[src/rtl/rolling_display_ctrl.sv]
`default_nettype none
// ============================================================================
// Module   : rolling_display_ctrl
// Brief    : Multiplexed 7-segment driver with static, scroll and blink modes
// Revision : 1.0 - initial release
// ============================================================================
module rolling_display_ctrl #(
  parameter int NUM_DIGITS = 8,
  parameter int MSG_DEPTH  = 16,
  parameter int SCAN_DIV   = 100000,
  parameter int STEP_DIV   = 25000000,
  parameter int AW         = $clog2(MSG_DEPTH),
  parameter int LW         = $clog2(MSG_DEPTH) + 1
) (
  input  logic                  clk,
  input  logic                  rst_n,
  input  logic                  wr_en,
  input  logic [AW-1:0]         wr_addr,
  input  logic [4:0]            wr_code,
  input  logic                  load,
  input  logic [LW-1:0]         msg_len,
  input  logic [1:0]            mode,
  output logic [NUM_DIGITS-1:0] an,
  output logic [6:0]            seg,
  output logic                  wrap_pulse
);

  localparam int c_DW  = (NUM_DIGITS > 1) ? $clog2(NUM_DIGITS) : 1;
  // Wide enough for offset + digit index, which can reach 2*period-2
  localparam int c_OW  = $clog2(2 * (MSG_DEPTH + NUM_DIGITS));
  localparam int c_SCW = (SCAN_DIV > 1) ? $clog2(SCAN_DIV) : 1;
  localparam int c_STW = (STEP_DIV > 1) ? $clog2(STEP_DIV) : 1;

  localparam logic [1:0] c_MODE_STATIC = 2'b00;
  localparam logic [1:0] c_MODE_LEFT   = 2'b01;
  localparam logic [1:0] c_MODE_RIGHT  = 2'b10;
  localparam logic [1:0] c_MODE_BLINK  = 2'b11;

  logic [4:0]            mem_q [MSG_DEPTH];
  logic [LW-1:0]         len_q, len_d;
  logic [1:0]            mode_q, mode_d;
  logic [c_OW-1:0]       offset_q, offset_d;
  logic [c_DW-1:0]       idx_q, idx_d;
  logic [c_SCW-1:0]      scan_cnt_q, scan_cnt_d;
  logic [c_STW-1:0]      step_cnt_q, step_cnt_d;
  logic                  blink_on_q, blink_on_d;
  logic [NUM_DIGITS-1:0] an_q, an_d;
  logic [6:0]            seg_q, seg_d;
  logic                  wrap_q, wrap_d;

  logic [c_OW-1:0] len_ext, period, sum, pos;
  logic [4:0]      cur_code;
  logic [LW-1:0]   len_clamped;
  logic            scan_last, step_last;

  function automatic logic [6:0] decode(input logic [4:0] code);
    case (code)
      5'd0:    decode = 7'b1111111;
      5'd1:    decode = 7'b0001001;
      5'd2:    decode = 7'b0000110;
      5'd3:    decode = 7'b1000111;
      5'd4:    decode = 7'b1000000;
      5'd5:    decode = 7'b1111001;
      5'd6:    decode = 7'b0001000;
      5'd7:    decode = 7'b1111000;
      5'd8:    decode = 7'b0000000;
      5'd9:    decode = 7'b0010000;
      5'd10:   decode = 7'b0001000;
      5'd11:   decode = 7'b0000011;
      5'd12:   decode = 7'b0100111;
      5'd13:   decode = 7'b0100001;
      5'd14:   decode = 7'b0000110;
      5'd15:   decode = 7'b0001110;
      default: decode = 7'b0100011;
    endcase
  endfunction

  // Window position: message followed by NUM_DIGITS blank slots
  assign len_ext     = c_OW'(len_q);
  assign period      = len_ext + c_OW'(NUM_DIGITS);
  assign sum         = offset_q + c_OW'(idx_q);
  assign pos         = (sum >= period) ? (sum - period) : sum;
  assign cur_code    = (pos < len_ext) ? mem_q[pos[AW-1:0]] : 5'd0;
  assign len_clamped = (msg_len > LW'(MSG_DEPTH)) ? LW'(MSG_DEPTH) : msg_len;
  assign scan_last   = (scan_cnt_q == c_SCW'(SCAN_DIV - 1));
  assign step_last   = (step_cnt_q == c_STW'(STEP_DIV - 1));

  always_comb begin
    len_d      = len_q;
    mode_d     = mode_q;
    offset_d   = offset_q;
    idx_d      = idx_q;
    scan_cnt_d = scan_cnt_q + c_SCW'(1);
    step_cnt_d = step_cnt_q + c_STW'(1);
    blink_on_d = blink_on_q;
    wrap_d     = 1'b0;

    if (scan_last) begin
      scan_cnt_d = '0;
      idx_d      = (idx_q == c_DW'(NUM_DIGITS - 1)) ? '0 : idx_q + c_DW'(1);
    end

    if (step_last) begin
      step_cnt_d = '0;
      case (mode_q)
        c_MODE_LEFT: begin
          if (offset_q == period - c_OW'(1)) begin
            offset_d = '0;
            wrap_d   = 1'b1;
          end else begin
            offset_d = offset_q + c_OW'(1);
          end
        end
        c_MODE_RIGHT: begin
          if (offset_q == '0) begin
            offset_d = period - c_OW'(1);
            wrap_d   = 1'b1;
          end else begin
            offset_d = offset_q - c_OW'(1);
          end
        end
        c_MODE_BLINK:  blink_on_d = ~blink_on_q;
        c_MODE_STATIC: ;
        default: ;
      endcase
    end

    // A load restarts the display and overrides any same-cycle step
    if (load) begin
      len_d      = len_clamped;
      mode_d     = mode;
      offset_d   = '0;
      idx_d      = '0;
      scan_cnt_d = '0;
      step_cnt_d = '0;
      blink_on_d = 1'b1;
      wrap_d     = 1'b0;
    end

    if ((mode_q == c_MODE_BLINK) && !blink_on_q) begin
      an_d = '1;
    end else begin
      an_d = ~(NUM_DIGITS'(1) << idx_q);
    end
    seg_d = decode(cur_code);
  end

  always_ff @(posedge clk or negedge rst_n) begin
    if (!rst_n) begin
      for (int i = 0; i < MSG_DEPTH; i++) begin
        mem_q[i] <= '0;
      end
    end else if (wr_en) begin
      mem_q[wr_addr] <= wr_code;
    end
  end

  always_ff @(posedge clk or negedge rst_n) begin
    if (!rst_n) begin
      len_q      <= '0;
      mode_q     <= c_MODE_STATIC;
      offset_q   <= '0;
      idx_q      <= '0;
      scan_cnt_q <= '0;
      step_cnt_q <= '0;
      blink_on_q <= 1'b1;
      an_q       <= '1;
      seg_q      <= 7'h7F;
      wrap_q     <= 1'b0;
    end else begin
      len_q      <= len_d;
      mode_q     <= mode_d;
      offset_q   <= offset_d;
      idx_q      <= idx_d;
      scan_cnt_q <= scan_cnt_d;
      step_cnt_q <= step_cnt_d;
      blink_on_q <= blink_on_d;
      an_q       <= an_d;
      seg_q      <= seg_d;
      wrap_q     <= wrap_d;
    end
  end

  assign an         = an_q;
  assign seg        = seg_q;
  assign wrap_pulse = wrap_q;

endmodule
`default_nettype wire

[config.mk]
export PLATFORM = asap7
export DESIGN_NAME = rolling_display_ctrl
export DESIGN_NICKNAME = d
export VERILOG_FILES = /design/src/rtl/rolling_display_ctrl.sv
export SDC_FILE = /design/constraint.sdc
export NUM_CORES = 1
export LEC_CHECK = 0
export BUFFER_PORTS_ARGS = -buffer_cell BUFx4_ASAP7_75t_R
export CAP_MARGIN = 20
export CORE_UTILIZATION = 55
export CORNER = WC
export CTS_CLUSTER_SIZE = 30
export DETAILED_ROUTE_END_ITERATION = 16
export PLACE_DENSITY_LB_ADDON = 0.1
export REMOVE_ABC_BUFFERS = 1
export SKIP_LAST_GASP = 1
export SYNTH_ARGS = -nofsm -noshare
export SYNTH_HDL_FRONTEND = slang
export SYNTH_SLANG_ARGS = --single-unit
[constraint.sdc]
# times in ps, capacitances in fF
create_clock -name clk -period 1050 [get_ports clk]
set_clock_uncertainty 10 [all_clocks]
set_input_delay 52.5 -clock clk [delete_from_list [all_inputs] [get_ports clk]]
set_output_delay 52.5 -clock clk [all_outputs]
set_load 3 [all_outputs]
[asap7_excerpts/config.mk]
# Excerpt of asap7/config.mk
# A value set with ?= is a default, which the design's own settings replace.
export DONT_USE_CELLS          = *x1p*_ASAP7* *xp*_ASAP7*
export DONT_USE_CELLS          += SDF* ICG*
export MIN_ROUTING_LAYER       ?= M2
export MIN_CLK_ROUTING_LAYER   ?= M4
export MAX_ROUTING_LAYER       ?= M7
[asap7_excerpts/tech.lef]
# Excerpt of asap7/lef/asap7_tech_1x_201209.lef
LAYER M1
  TYPE ROUTING ;
  DIRECTION VERTICAL ;
  PITCH 0.036 ;
  WIDTH 0.018 ;
END M1
LAYER M2
  TYPE ROUTING ;
  DIRECTION HORIZONTAL ;
  WIDTH 0.018 ;
  PITCH 0.045 0.036 ;
END M2
LAYER M3
  TYPE ROUTING ;
  DIRECTION VERTICAL ;
  PITCH 0.036 ;
  WIDTH 0.018 ;
END M3
LAYER M4
  TYPE ROUTING ;
  DIRECTION HORIZONTAL ;
  PITCH 0.048 ;
  WIDTH 0.024 ;
END M4
LAYER M5
  TYPE ROUTING ;
  DIRECTION VERTICAL ;
  PITCH 0.048 ;
  WIDTH 0.024 ;
END M5
LAYER M6
  TYPE ROUTING ;
  DIRECTION HORIZONTAL ;
  PITCH 0.064 ;
  WIDTH 0.032 ;
END M6
LAYER M7
  TYPE ROUTING ;
  DIRECTION VERTICAL ;
  PITCH 0.064 ;
  WIDTH 0.032 ;
  TYPE ROUTING ;
  DIRECTION VERTICAL ;
END M7
# Excerpt of asap7/lef/asap7sc7p5t_28_R_1x_220121a.lef
SITE asap7sc7p5t
  CLASS CORE ;
  SIZE 0.054 BY 0.270 ;
END asap7sc7p5t
[asap7_excerpts/setRC.tcl]
# Excerpt of asap7/setRC.tcl
# kohm/um and fF/um, for estimates until the routed wires are extracted.
set_layer_rc -layer M2 -resistance 4.62311E-02 -capacitance 1.84542E-01
set_layer_rc -layer M3 -resistance 3.63251E-02 -capacitance 1.53955E-01
set_layer_rc -layer M4 -resistance 2.03083E-02 -capacitance 1.89434E-01
set_layer_rc -layer M5 -resistance 1.93005E-02 -capacitance 1.71593E-01
set_layer_rc -layer M6 -resistance 1.18619E-02 -capacitance 1.76146E-01
set_layer_rc -layer M7 -resistance 1.25311E-02 -capacitance 1.47030E-01
set_wire_rc -signal -resistance 3.23151E-02 -capacitance 1.73323E-01
set_wire_rc -clock -resistance 5.13971E-02 -capacitance 1.44549E-01
[asap7_excerpts/cells.lib]
/* An excerpt, not the whole library; the values are those that the flow read. It holds, for a
   selection of cell families, the type with the most total area after synthesis of run 1. It also
   covers part of the worst setup path after layout of run 1. Some of that path's arcs have their
   delay table, with only the index points near the path's slews and loads. Of an arc's conditions,
   only those that set its delay on the path are kept. All files have the units and conditions of
   the first. Everything else is left out. */
/* asap7/lib/NLDM/asap7sc7p5t_AO_RVT_SS_nldm_211120.lib.gz */
library (asap7sc7p5t_AO_RVT_SS_nldm_211120) {
  delay_model : table_lookup;
  capacitive_load_unit (1,ff);
  leakage_power_unit : "1pW";
  time_unit : "1ps";
  voltage_unit : "1V";
  input_threshold_pct_fall : 50;
  input_threshold_pct_rise : 50;
  nom_temperature : 100;
  nom_voltage : 0.63;
  output_threshold_pct_fall : 50;
  output_threshold_pct_rise : 50;
  slew_lower_threshold_pct_fall : 10;
  slew_lower_threshold_pct_rise : 10;
  slew_upper_threshold_pct_fall : 90;
  slew_upper_threshold_pct_rise : 90;
  operating_conditions (PVT_0P63V_100C) {
    process : 1;
    temperature : 100;
    voltage : 0.63;
  }
  lu_table_template (delay_template_7x7_x1) {
    variable_1 : input_net_transition;
    variable_2 : total_output_net_capacitance;
  }
  cell (AO21x1_ASAP7_75t_R) {
    area : 0.08748;
    leakage_power () {
      value : 1595.57;
    }
    pin (Y) {
      direction : output;
      function : "(A1 * A2) + (B)";
    }
    pin (A1) {
      direction : input;
      capacitance : 0.514506;
    }
    pin (A2) {
      direction : input;
      capacitance : 0.528252;
    }
    pin (B) {
      direction : input;
      capacitance : 0.529141;
    }
  }
  cell (AO32x1_ASAP7_75t_R) {
    area : 0.11664;
    pin (Y) {
      direction : output;
      function : "(A1 * A2 * A3) + (B1 * B2)";
      timing () {
        related_pin : "A2";
        timing_sense : positive_unate;
        timing_type : combinational;
        when : "(A1 * A3 * B1 * !B2)";
        cell_fall (delay_template_7x7_x1) {
          index_1 ("20, 40, 80");
          index_2 ("0.72, 1.44, 2.88");
          values ( \
            "45.7238, 50.9727, 59.6455", \
            "50.6026, 55.8392, 64.5135", \
            "59.4623, 64.8919, 73.6724" \
          );
        }
      }
    }
    pin (A1) {
      direction : input;
      capacitance : 0.466978;
    }
    pin (A2) {
      direction : input;
      capacitance : 0.382854;
    }
    pin (A3) {
      direction : input;
      capacitance : 0.431154;
    }
    pin (B1) {
      direction : input;
      capacitance : 0.415392;
    }
    pin (B2) {
      direction : input;
      capacitance : 0.373094;
    }
  }
}
/* asap7/lib/NLDM/asap7sc7p5t_INVBUF_RVT_SS_nldm_220122.lib.gz */
library (asap7sc7p5t_INVBUF_RVT_SS_nldm_211120) {
  lu_table_template (delay_template_7x7_x1) {
    variable_1 : input_net_transition;
    variable_2 : total_output_net_capacitance;
  }
  cell (INVx1_ASAP7_75t_R) {
    area : 0.04374;
    pin (Y) {
      direction : output;
      function : "!A";
      timing () {
        related_pin : "A";
        timing_sense : negative_unate;
        timing_type : combinational;
        cell_fall (delay_template_7x7_x1) {
          index_1 ("20, 40, 80, 160, 320");
          index_2 ("1.44, 2.88, 5.76");
          values ( \
            "17.2632, 24.2587, 38.2193", \
            "23.5335, 31.9242, 45.8725", \
            "32.2549, 44.0278, 61.344", \
            "43.8698, 60.0924, 84.6722", \
            "59.4999, 82.2933, 116.631" \
          );
        }
      }
    }
    pin (A) {
      direction : input;
      capacitance : 0.578766;
    }
  }
}
/* asap7/lib/NLDM/asap7sc7p5t_OA_RVT_SS_nldm_211120.lib.gz */
library (asap7sc7p5t_OA_RVT_SS_nldm_211120) {
  lu_table_template (delay_template_7x7_x1) {
    variable_1 : input_net_transition;
    variable_2 : total_output_net_capacitance;
  }
  cell (OA21x2_ASAP7_75t_R) {
    area : 0.10206;
    leakage_power () {
      value : 2495.68;
    }
    pin (Y) {
      direction : output;
      function : "(A1 * B) + (A2 * B)";
    }
    pin (A1) {
      direction : input;
      capacitance : 0.513005;
    }
    pin (A2) {
      direction : input;
      capacitance : 0.542924;
    }
    pin (B) {
      direction : input;
      capacitance : 0.531608;
    }
  }
  cell (OA31x2_ASAP7_75t_R) {
    area : 0.2187;
    pin (Y) {
      direction : output;
      function : "(A1 * B1) + (A2 * B1) + (A3 * B1)";
      timing () {
        related_pin : "A2";
        timing_sense : positive_unate;
        timing_type : combinational;
        cell_rise (delay_template_7x7_x1) {
          index_1 ("20, 40");
          index_2 ("1.44, 2.88");
          values ( \
            "41.8311, 48.0502", \
            "48.7546, 54.9563" \
          );
        }
      }
    }
    pin (A1) {
      direction : input;
      capacitance : 0.82115;
    }
    pin (A2) {
      direction : input;
      capacitance : 0.825409;
    }
    pin (A3) {
      direction : input;
      capacitance : 1.00409;
    }
    pin (B1) {
      direction : input;
      capacitance : 0.466158;
    }
  }
}
/* asap7/lib/NLDM/asap7sc7p5t_SEQ_RVT_SS_nldm_220123.lib */
library (asap7sc7p5t_SEQ_RVT_SS_nldm_220123) {
  cell (DFFASRHQNx1_ASAP7_75t_R) {
    area : 0.37908;
    leakage_power () {
      value : 4004.39;
    }
    pin (QN) {
      direction : output;
      function : "IQN";
    }
    pin (CLK) {
      direction : input;
      capacitance : 0.433982;
    }
    pin (D) {
      direction : input;
      capacitance : 0.527811;
    }
    pin (RESETN) {
      direction : input;
      capacitance : 0.704025;
    }
    pin (SETN) {
      direction : input;
      capacitance : 1.02641;
    }
    ff (IQN,IQNN) {
      clear : "!SETN";
      clocked_on : "CLK";
      next_state : "!D";
      preset : "!RESETN";
    }
  }
}
/* asap7/lib/NLDM/asap7sc7p5t_SIMPLE_RVT_SS_nldm_211120.lib.gz */
library (asap7sc7p5t_SIMPLE_RVT_SS_nldm_211120) {
  lu_table_template (delay_template_7x7_x1) {
    variable_1 : input_net_transition;
    variable_2 : total_output_net_capacitance;
  }
  cell (AND2x2_ASAP7_75t_R) {
    area : 0.08748;
    leakage_power () {
      value : 2258.46;
    }
    pin (Y) {
      direction : output;
      function : "(A * B)";
    }
    pin (A) {
      direction : input;
      capacitance : 0.447496;
    }
    pin (B) {
      direction : input;
      capacitance : 0.490388;
    }
  }
  cell (FAx1_ASAP7_75t_R) {
    area : 0.20412;
    pin (CON) {
      direction : output;
      function : "(!A * !B) + (!A * !CI) + (!B * !CI)";
      timing () {
        related_pin : "CI";
        timing_sense : negative_unate;
        timing_type : combinational;
        when : "(!A * B)";
        cell_rise (delay_template_7x7_x1) {
          index_1 ("20, 40");
          index_2 ("0.72, 1.44, 2.88");
          values ( \
            "32.0129, 41.5366, 60.1928", \
            "38.159, 47.5405, 66.3862" \
          );
        }
      }
    }
    pin (SN) {
      direction : output;
      function : "(A * B * !CI) + (A * !B * CI) + (!A * B * CI) + (!A * !B * !CI)";
    }
    pin (A) {
      direction : input;
      capacitance : 1.68142;
    }
    pin (B) {
      direction : input;
      capacitance : 1.83977;
    }
    pin (CI) {
      direction : input;
      capacitance : 1.3961;
    }
  }
  cell (NAND2x1_ASAP7_75t_R) {
    area : 0.08748;
    leakage_power () {
      value : 1019.9;
    }
    pin (Y) {
      direction : output;
      function : "(!A) + (!B)";
    }
    pin (A) {
      direction : input;
      capacitance : 0.924899;
    }
    pin (B) {
      direction : input;
      capacitance : 0.924444;
    }
  }
  cell (NOR2x1_ASAP7_75t_R) {
    area : 0.08748;
    pin (Y) {
      direction : output;
      function : "(!A * !B)";
      timing () {
        related_pin : "A";
        timing_sense : negative_unate;
        timing_type : combinational;
        cell_rise (delay_template_7x7_x1) {
          index_1 ("20, 40, 80");
          index_2 ("0.72, 1.44, 2.88, 5.76");
          values ( \
            "18.4022, 23.1218, 32.4145, 50.7577", \
            "22.2957, 27.9085, 37.6717, 56.067", \
            "26.8562, 33.9783, 45.6601, 66.0198" \
          );
        }
      }
    }
    pin (A) {
      direction : input;
      capacitance : 0.940205;
    }
    pin (B) {
      direction : input;
      capacitance : 0.955654;
    }
  }
  cell (OR3x1_ASAP7_75t_R) {
    area : 0.08748;
    pin (Y) {
      direction : output;
      function : "(A) + (B) + (C)";
      timing () {
        related_pin : "B";
        timing_sense : positive_unate;
        timing_type : combinational;
        cell_fall (delay_template_7x7_x1) {
          index_1 ("40, 80");
          index_2 ("0.72, 1.44");
          values ( \
            "49.9718, 55.5064", \
            "57.4705, 63.2275" \
          );
        }
      }
    }
    pin (A) {
      direction : input;
      capacitance : 0.549179;
    }
    pin (B) {
      direction : input;
      capacitance : 0.510903;
    }
    pin (C) {
      direction : input;
      capacitance : 0.511424;
    }
  }
}
The excerpt's cells in the synthesized netlist of run 1
cells by type
  cell type         number  area (um2)
  DFFASRHQNx1       155     58.757
  NAND2x1           129     11.285
  AO21x1            101     8.835
  OA21x2            61      6.226
  AND2x2            68      5.949
  NOR2x1            49      4.287
  OR3x1             43      3.762
  INVx1             80      3.499
  OA31x2            7       1.531
  AO32x1            8       0.933
  FAx1              3       0.612
  other types (30)  455     53.961
  total             1159    159.636

Slew, load and delay along the final worst setup path of run 1
Extracted parasitics: loads include the wires, and delays are computed at the effective capacitance, not at the whole load.

start of the path
  path type = reg-to-reg
  launch clock arrival = 126.3 ps

arcs
  cell type    pins       edges         wire delay to the input (ps)  input transition (ps)  fanout  output load (fF)  cell delay (ps)
  DFFASRHQNx1  CLK -> QN  rise -> fall  0.0                           24.6                   3       2.51              107.3
  NOR2x1       A -> Y     fall -> rise  0.2                           56.8                   1       1.72              32.5
  FAx1         A -> SN    rise -> rise  0.1                           41.6                   2       1.35              78.5
  INVx1        A -> Y     rise -> fall  0.1                           83.6                   1       1.58              33.9
  FAx1         CI -> CON  fall -> rise  0.2                           36.4                   2       1.23              43.6
  INVx1        A -> Y     rise -> fall  0.1                           78.3                   4       3.17              45.2
  AND2x2       B -> Y     fall -> fall  0.2                           50.1                   1       0.63              41.1
  OA211x2      A2 -> Y    fall -> fall  0.1                           15.5                   6       4.83              63.7
  AO32x1       A2 -> Y    fall -> fall  0.5                           43.2                   4       2.88              65.1
  OR3x1        B -> Y     fall -> fall  0.3                           40.1                   2       1.12              53.0
  AO22x1       B2 -> Y    fall -> fall  0.1                           23.9                   9       6.25              71.4
  BUFx3        A -> Y     fall -> fall  0.4                           74.8                   7       5.68              55.4
  AND2x2       B -> Y     fall -> fall  0.4                           28.8                   4       3.43              42.9
  AO22x1       B2 -> Y    fall -> fall  0.2                           26.2                   1       0.60              41.4
  OR3x1        C -> Y     fall -> fall  0.0                           16.2                   2       1.62              52.1
  NAND2x1      A -> Y     fall -> rise  0.1                           28.1                   6       4.07              45.0
  AND3x1       C -> Y     rise -> rise  0.4                           70.6                   2       1.76              54.2
  OA31x2       A2 -> Y    rise -> rise  0.1                           35.5                   1       0.66              43.8

end of the path
  data arrival time = 1100.0 ps
  data required time = 1134.2 ps
  slack = 34.2 ps

==> impl_metrics.sql, run 1 <==
INSERT INTO impl_metrics (metric_group, metric, value, unit) VALUES
('layout', 'drive_above_1_share', '0.283', ''),
('job', 'max_cap_violations', '0', ''),
('layout', 'syn2layout_area_growth', '12.8', '%'),
('sta', 'final_max_slew_viol_count', '0', ''),
('drt', 'first_pass_iters', '6', ''),
('drt', 'wl_m4', '361', 'µm'),
('critical_path', 'rr_endpoint', 'seg[4]', ''),
('synth', 'synth.top_cells.by_area', 'DFFASRHQNx1 37%, NAND2x1 7.1%, AO21x1 5.5%', ''),
('drt', 'via_count', '12100', ''),
('drt', 'dr_wl_m3', '1.74', 'mm'),
('synth', 'number_of_different_library_cells_in_the_post_synthesis_netlist', '41', ''),
('sta', 'fin_setup_tns', '0', 'ps'),
('layout', 'final_cells', '1510', ''),
('synth', 'netlist.top_cell.by_area', 'DFFASRHQNx1', ''),
('critical_path', 'timing.setup.critical_path_class', 'flop to flop', ''),
('sta', 'rsz0062_at_grt', 'true', ''),
('critical_path', 'r2r_cells', '17', ''),
('critical_path', 'timing.critical_path.cells', 'NOR2x1, FAx1, INVx1, FAx1, INVx1, AND2x2, OA211x2, AO32x1, OR3x1, AO22x1, BUFx3, AND2x2, AO22x1, OR3x1, NAND2x1, AND3x1, OA31x2', ''),
('clock_tree', 'clock-sinks', '155', ''),
('synth', 'post-synth-top-area-fraction', '0.368', ''),
('floorplanning', 'fp-row-count', '62', ''),
('place', 'port-buffer-count', '35', ''),
('power_and_ir_drop', 'ir_drop', '0.000970', 'V'),
('critical_path', 'reg2reg_setup_slack', '34', 'ps'),
('floorplanning', 'io_pins', '36', ''),
('sta', 'finalSetupViolations', '0', ''),
('drt', 'm2_length', '1.30', 'mm'),
('drt', 'detail_route.wirelength', '3.44', 'mm'),
('synth', 'yosys_register_bits', '155', ''),
('global_route', 'grt_residual_overflow', '0', ''),
('critical_path', 'end_kind', 'flop', ''),
('power_and_ir_drop', 'power_per_cell_area', '2270', 'mW/mm²'),
('sta', 'timing_worst_slew_pin_value', '250', 'ps'),
('layout', 'fill_cells', '1503', ''),
('critical_path', 'worstPathRequired', '1134', 'ps'),
('critical_path', 'worst_path_max_delay_cell', 'DFFASRHQNx1', ''),
('floorplanning', 'area_enclosed_by_the_die_boundary', '362', 'µm²'),
('clock_tree', 'tritoncts_clock_tree', 'done', ''),
('floorplanning', 'floorplan.initialDensity', '0.561', ''),
('layout', 'fin_nets', '1397', ''),
('floorplanning', 'dieHeight', '19.0', 'µm'),
('synth', 'ys_async_sr_fraction', '1.00', ''),
('drt', 'drt_first_iter_violations', '420', ''),
('drt', 'vias_per_cell', '7.99', ''),
('sta', 'worst_case_headroom_to_the_max_slew_limit', '0.219', ''),
('sta', 'finalCritPeriodShare', '0.967', ''),
('floorplanning', 'placeableCoreArea', '285', 'µm²'),
('drt', 'remaining_drc_errors', '0', ''),
('worst_hold_path', 'hold_class', 'input port to flop', ''),
('critical_path', 'worst_r2r_startpoint', 'offset_q[0]', ''),
('clock_tree', 'htreeDepth', '4', ''),
('synth', 'synthesized_area', '160', 'µm²'),
('critical_path', 'path_max_fanout', '9', ''),
('sta', 'fin_crit', '1016', 'ps'),
('synth', 'synth_warnings', '1', ''),
('synth', 'synthFlopType', 'DFFASRHQNx1', ''),
('clock_tree', 'numCtsBuffers', '17', ''),
('synth', 'syn_area_per_cell', '0.138', 'µm²'),
('power_and_ir_drop', 'leakagePower', '1820', 'nW'),
('synth', 'yosysSeqAreaShare', '0.368', ''),
('layout', 'multiInputGateArea', '91.6', 'µm²'),
('synth', 'postSynthCellCount', '1159', ''),
('drt', 'ant_nets', '0', ''),
('floorplanning', 'die_width', '19.0', 'µm'),
('clock_tree', 'cts-root-to-sink-buffers', '2', ''),
('critical_path', 'critPathLaunchType', 'flop', ''),
('place', 'routabilityCongestion', '0.594', ''),
('layout', 'area_of_all_sequential_standard_cells', '58.8', 'µm²'),
('global_route', 'grt_pass1_vias', '10400', ''),
('outcome', 'status', 'completed', ''),
('global_route', 'grt_pass1_wl', '5.39', 'mm');
sequential cells by signal (all words and copies together) (netlist names):
| register | cells |
|---|---|
| seg | 7 |
| an | 8 |
| mode_q | 2 |
| mem_q | 80 |
| idx_q | 3 |
| blink_on_q | 1 |
| offset_q | 6 |
| scan_cnt_q | 17 |
| step_cnt_q | 25 |
| len_q | 5 |
| wrap_pulse | 1 |
Yosys cell counts (18+ instances only):
cell,n
AND2x2,68
AND3x1,60
AND4x1,23
AO21x1,101
AO221x1,55
AOI22x1,30
BUFx2,70
DFFASRHQNx1,155
INVx1,80
NAND2x1,129
NOR2x1,49
OA21x2,61
OAI21x1,37
OR2x2,22
OR3x1,43
OR5x1,18
XNOR2x2,24
routing by layer:
metal  GRT usage  vias to the layer above  part of all wire
M7             0                        -                 0
M1             -                     4454                 -
M6             0                        0                 0
M5        0.0177                        0             0.012
M4        0.0283                       45              0.10
M3         0.230                      778              0.50
M2         0.285                     6781              0.38
kinds of logic (layout without fill, tap and decap cells):
kind of cell	Yosys count	in the layout	share of synthesized area
fa+ha+maj	4	4	0.00466
compound gates	374	374	0.287
buf+inv	160	232	0.0603
xor+xnor	37	37	0.0372
flops	155	155	0.368
other cells	1	155	0.000274
simple gates	428	429	0.243
worst min-delay path by stage:
stage / to / slack, ps / from / depth (start not counted)
finish: mem_q[21] / 7 / wr_code[1] / 3
global placement: mem_q[38] / 67 / rst_n / 1
detailed placement: mem_q[38] / 69 / rst_n / 1
floorplan: an[0] / -0.3 / rst_n / 0
global route: mem_q[76] / 2 / wr_code[1] / 3
CTS: mem_q[62] / 0.03 / wr_code[2] / 3
metrics by stage:
stage               setup slack (ps)  cell area [µm²]  total power [mW]
floorplan                       -218              160             0.260
global placement                26.3              171             0.284
detailed placement              12.5              171             0.285
CTS                             4.12              179             0.405
global route                   -4.89              180             0.421
finish                          34.2              180             0.408
worst max-delay path, delay by kind of cell, from the launching register on:
family / cells / cell delay [ps]
buf+inv: 3 / 134
fa+ha+maj: 2 / 122
flops: 1 / 107
compound gates: 5 / 285
simple gates: 7 / 321
cells in the final DEF (no fill, tap or decap), types with 3 or more instances in the layout:
cell         instances
AOI21x1             13
OR2x2               22
OA21x2              61
OA221x2              3
AOI211x1             6
BUFx4               35
AO32x1               8
FAx1                 3
OA211x2             15
AOI221x1             6
BUFx6f               6
AO21x1             101
OA33x2               5
DFFASRHQNx1        155
OAI21x1             37
TIEHIx1            155
AND4x1              22
OA31x2               7
BUFx3                6
AO22x1              14
XNOR2x2             24
INVx3                5
AO221x1             54
AND3x1              59
NOR2x1              49
AND2x2              67
NAND2x1            126
XOR2x2              13
AOI22x1             30
BUFx2               73
OR3x1               43
BUFx10              17
AO211x2              5
OR4x1               10
AO31x2               4
OR5x1               18
INVx1               79
NAND2x2              3
layout make-up:
| cell class | count | share of cell area |
|---|---|---|
| multi-input cells | 844 | 0.509 |
| flip-flops and latches | 155 | 0.326 |
| tie cells | 155 | 0.0377 |
| clock buffers | 20 | 0.0212 |
| repair buffers | 120 | 0.0578 |
| inverters | 81 | 0.0198 |
| well taps | 124 | 0.0201 |
| clock inverters | 11 | 0.00802 |
where the power goes:
group          switching (mW)  total, mW  internal, mW  leakage (nW)
registers              0.0217      0.154         0.132           362
clock network          0.0561      0.120        0.0635          94.9
logic                  0.0602      0.134        0.0725          1360
timing repair:
action,4_1_cts,5_1_grt
setup buffers,0,7
setup endpoints to repair,0,7
hold buffers,29,4
endpoints found under the hold margin,152,13
Power figures use the tool's default switching activity.
==> run 2, diff against run 1 <==
--- a/config.mk
+++ b/config.mk
@@ -7,6 +7,7 @@
 export LEC_CHECK = 0
 export BUFFER_PORTS_ARGS = -buffer_cell BUFx4_ASAP7_75t_R
 export CAP_MARGIN = 20
+export CORE_ASPECT_RATIO = 1.75
 export CORE_UTILIZATION = 55
 export CORNER = WC
 export CTS_CLUSTER_SIZE = 30
==> run 2 against run 1 <==
Combinational power is essentially flat; first-iteration DRC count shrank 35%; cell area grew 2.4%; sequential power is essentially flat; clock power grew 32%; critical path depth grew 1; non-clock buffer count grew 9; cell count grew 3.4%.
==> impl_metrics.sql, run 2 (synthesized netlist as in run 1, its figures left out) <==
INSERT INTO impl_metrics (metric_group, metric, value, unit) VALUES
('global_route', 'grt_util_all_layers', '0.119', ''),
('clock_tree', 'cts-root-to-sink-buffers', '2', ''),
('sta', 'fmax', '976', 'MHz'),
('clock_tree', 'tritoncts_clock_tree', 'done', ''),
('floorplanning', 'placeableCoreArea', '288', 'µm²'),
('place', 'post-place-cells', '1485', ''),
('sta', 'timing_worst_slew_pin_value', '256', 'ps'),
('clock_tree', 'numCtsBuffers', '17', ''),
('drt', 'first_pass_iters', '4', ''),
('sta', 'fin_crit', '1025', 'ps'),
('critical_path', 'r2r_cells', '18', ''),
('sta', 'whs', '5.59', 'ps'),
('critical_path', 'critPathLaunchType', 'flop', ''),
('place', 'dp_hpwl', '2.64', 'mm'),
('floorplanning', 'dieHeight', '24.5', 'µm'),
('power_and_ir_drop', 'swShare', '0.327', ''),
('power_and_ir_drop', 'share_seq_of_total_power', '0.347', ''),
('critical_path', 'cp_arrival', '1119', 'ps'),
('critical_path', 'critical-path-max-stage-delay', '109', 'ps'),
('power_and_ir_drop', 'ir_drop', '0.00127', 'V'),
('layout', 'fin_nets', '1405', ''),
('layout', 'syn2layout_area_growth', '15.5', '%'),
('drt', 'via_count', '12100', ''),
('floorplanning', 'io_pins', '36', ''),
('sta', 'worst_case_headroom_to_the_max_slew_limit', '0.201', ''),
('layout', 'largest_registers', 'mem_q (80), step_cnt_q (25), scan_cnt_q (17)', ''),
('layout', 'final_cells', '1561', ''),
('power_and_ir_drop', 'leakagePower', '1910', 'nW'),
('floorplanning', 'die_width', '14.9', 'µm'),
('global_route', 'grt_residual_overflow', '0', ''),
('drt', 'drt_first_iter_violations', '271', ''),
('clock_tree', 'cts.root.buffer_cell', 'BUFx8', ''),
('clock_tree', 'path_clk_slew', '19', 'ps'),
('place', 'port-buffer-count', '35', ''),
('critical_path', 'reg2reg_setup_slack', '25', 'ps'),
('layout', 'registers.top_by_ff_count', 'mem_q', ''),
('sta', 'final_max_slew_viol_count', '0', ''),
('power_and_ir_drop', 'share_comb_of_total_power', '0.300', ''),
('job', 'max_cap_violations', '0', ''),
('floorplanning', 'area_enclosed_by_the_die_boundary', '365', 'µm²'),
('power_and_ir_drop', 'power_per_cell_area', '2440', 'mW/mm²'),
('critical_path', 'worst_path_max_delay_cell', 'DFFASRHQNx1', ''),
('layout', 'area_of_all_sequential_standard_cells', '58.8', 'µm²'),
('critical_path', 'rr_endpoint', 'seg[0]', ''),
('sta', 'rsz0062_at_grt', 'true', ''),
('drt', 'remaining_drc_errors', '0', ''),
('layout', 'largest_register_ffs', '80', ''),
('sta', 'finalCritPeriodShare', '0.976', ''),
('global_route', 'grt_max_degree', '78', ''),
('layout', 'multiInputGateArea', '91.7', 'µm²'),
('drt', 'vias_per_cell', '7.73', ''),
('layout', 'antennaDiodeCount', '0', ''),
('power_and_ir_drop', 'power.total', '0.450', 'mW'),
('clock_tree', 'worst_skew_pair.late_latency', '119', 'ps'),
('critical_path', 'path_max_fanout', '7', ''),
('power_and_ir_drop', 'total_switching_power', '0.147', 'mW'),
('layout', 'drive_above_1_share', '0.289', ''),
('drt', 'ant_nets', '0', ''),
('global_route', 'grt_pass1_vias', '10800', ''),
('power_and_ir_drop', 'power.clock.fraction', '0.353', ''),
('place', 'routabilityCongestion', '0.599', ''),
('critical_path', 'timing.critical_path.cells', 'BUFx6f, XNOR2x2, AND2x2, INVx1, FAx1, INVx1, AND2x2, OA211x2, AO32x1, OR3x1, BUFx3, AO22x2, OR3x1, AO221x1, AND3x4, OR4x1, OA211x2, AO21x1', ''),
('power_and_ir_drop', 'internal_power', '0.301', 'mW'),
('critical_path', 'worstPathRequired', '1144', 'ps'),
('layout', 'fill_cells', '1561', ''),
('clock_tree', 'clock-sinks', '155', ''),
('floorplanning', 'floorplan.initialDensity', '0.554', ''),
('sta', 'finalSetupViolations', '0', ''),
('global_route', 'grt_pass1_wl', '5.59', 'mm'),
('layout', 'final_cell_mix', '155 x DFFASRHQNx1, 155 x TIEHIx1, 128 x NAND2x1', ''),
('drt', 'routed_len_inst', '2.32', 'µm'),
('place', 'place_area', '173', 'µm²'),
('sta', 'hold_viol', '0', ''),
('layout', 'final_design_area_no_fill', '184', 'µm²'),
('critical_path', 'timing.setup.critical_path_class', 'flop to flop', ''),
('clock_tree', 'htreeDepth', '4', ''),
('critical_path', 'worst_r2r_startpoint', 'idx_q[0]', ''),
('floorplanning', 'fp-row-count', '83', ''),
('drt', 'detail_route.wirelength', '3.63', 'mm'),
('outcome', 'status', 'completed', ''),
('worst_hold_path', 'hold_class', 'input port to async pin', ''),
('critical_path', 'end_kind', 'flop', '');
==> run 2: cell count changes in the layout (fill, tap and decap cells not counted), sizes merged <==
cell / previous run / this run
BUF: 140 / 147
INV: 90 / 93
NOR2: 50 / 49
==> run 2: final cells by class <==
| class | count | share of cell area |
|---|---|---|
| tie | 155 | 0.0368 |
| clock buffer | 18 | 0.0299 |
| tap | 166 | 0.0262 |
| timing repair buffer | 129 | 0.0621 |
| sequential | 155 | 0.319 |
| clock inverter | 14 | 0.00957 |
| multi-input combinational | 843 | 0.497 |
| inverter | 81 | 0.0194 |
==> run 2: how the worst max path moves through the flow <==
stage / to / start / slack, ps / cells past startpoint
after global routing: seg[0] / idx_q[0] / -12 / 17
after global placement: seg[6] / idx_q[0] / -17 / 17
after floorplan: seg[3] / idx_q[0] / -218 / 16
final: seg[0] / idx_q[0] / 25 / 18
after detailed placement: seg[6] / idx_q[0] / -28 / 17
after CTS: seg[4] / idx_q[0] / 0.9 / 18
==> run 2: worst max-delay path, delay by kind of cell (launching register included) <==
kind                     cells  cell delay (ps)
AO/OA/AOI/OAI                6              341
XOR/XNOR                     1               44
AND/OR/NAND/NOR              6              309
flip-flops                   1              109
buffers and inverters        4              152
adder cells (fa/ha/maj)      1               44
==> run 2: metrics by stage <==
| stage | setup TNS, ps | setup slack [ps] | util |
|---|---|---|---|
| final | 0 | 25.1 | 0.640 |
| after global routing | -28.7 | -12.4 | 0.640 |
| after CTS | 0 | 0.945 | 0.633 |
| after detailed placement | -126 | -27.6 | 0.600 |
| after global placement | -45.1 | -17.0 | 0.600 |
| after floorplan | -1448 | -218 | - |
==> run 2: power groups by stage <==
stage	registers [mW]	logic (mW)	clock network, mW
3_5_place_dp	0.158	0.129	0
3_3_place_gp	0.157	0.128	0
4_1_cts	0.156	0.131	0.160
6_report	0.156	0.135	0.159
5_1_grt	0.157	0.141	0.165
2_1_floorplan	0.154	0.106	0
==> run 2: metal layers <==
| metal | part of all wire | wire, µm | track usage | vias up |
|---|---|---|---|---|
| M7 | 0 | 0 | 0 | - |
| M6 | 0.00055 | 2 | 0 | 0 |
| M5 | 0.027 | 98 | 0.0336 | 2 |
| M4 | 0.071 | 256 | 0.0233 | 74 |
| M3 | 0.59 | 2150 | 0.287 | 683 |
| M2 | 0.31 | 1120 | 0.228 | 6840 |
| M1 | - | - | - | 4469 |
==> run 2: what timing repair did <==
| item | 4_1_cts | 5_1_grt |
|---|---|---|
| pin swaps | 3 | 24 |
| endpoints found under the setup margin | 7 | 7 |
| hold endpoints to repair | 161 | 0 |
| cloned | 0 | 1 |
| hold buffers | 23 | 0 |
| setup buffers | 6 | 14 |
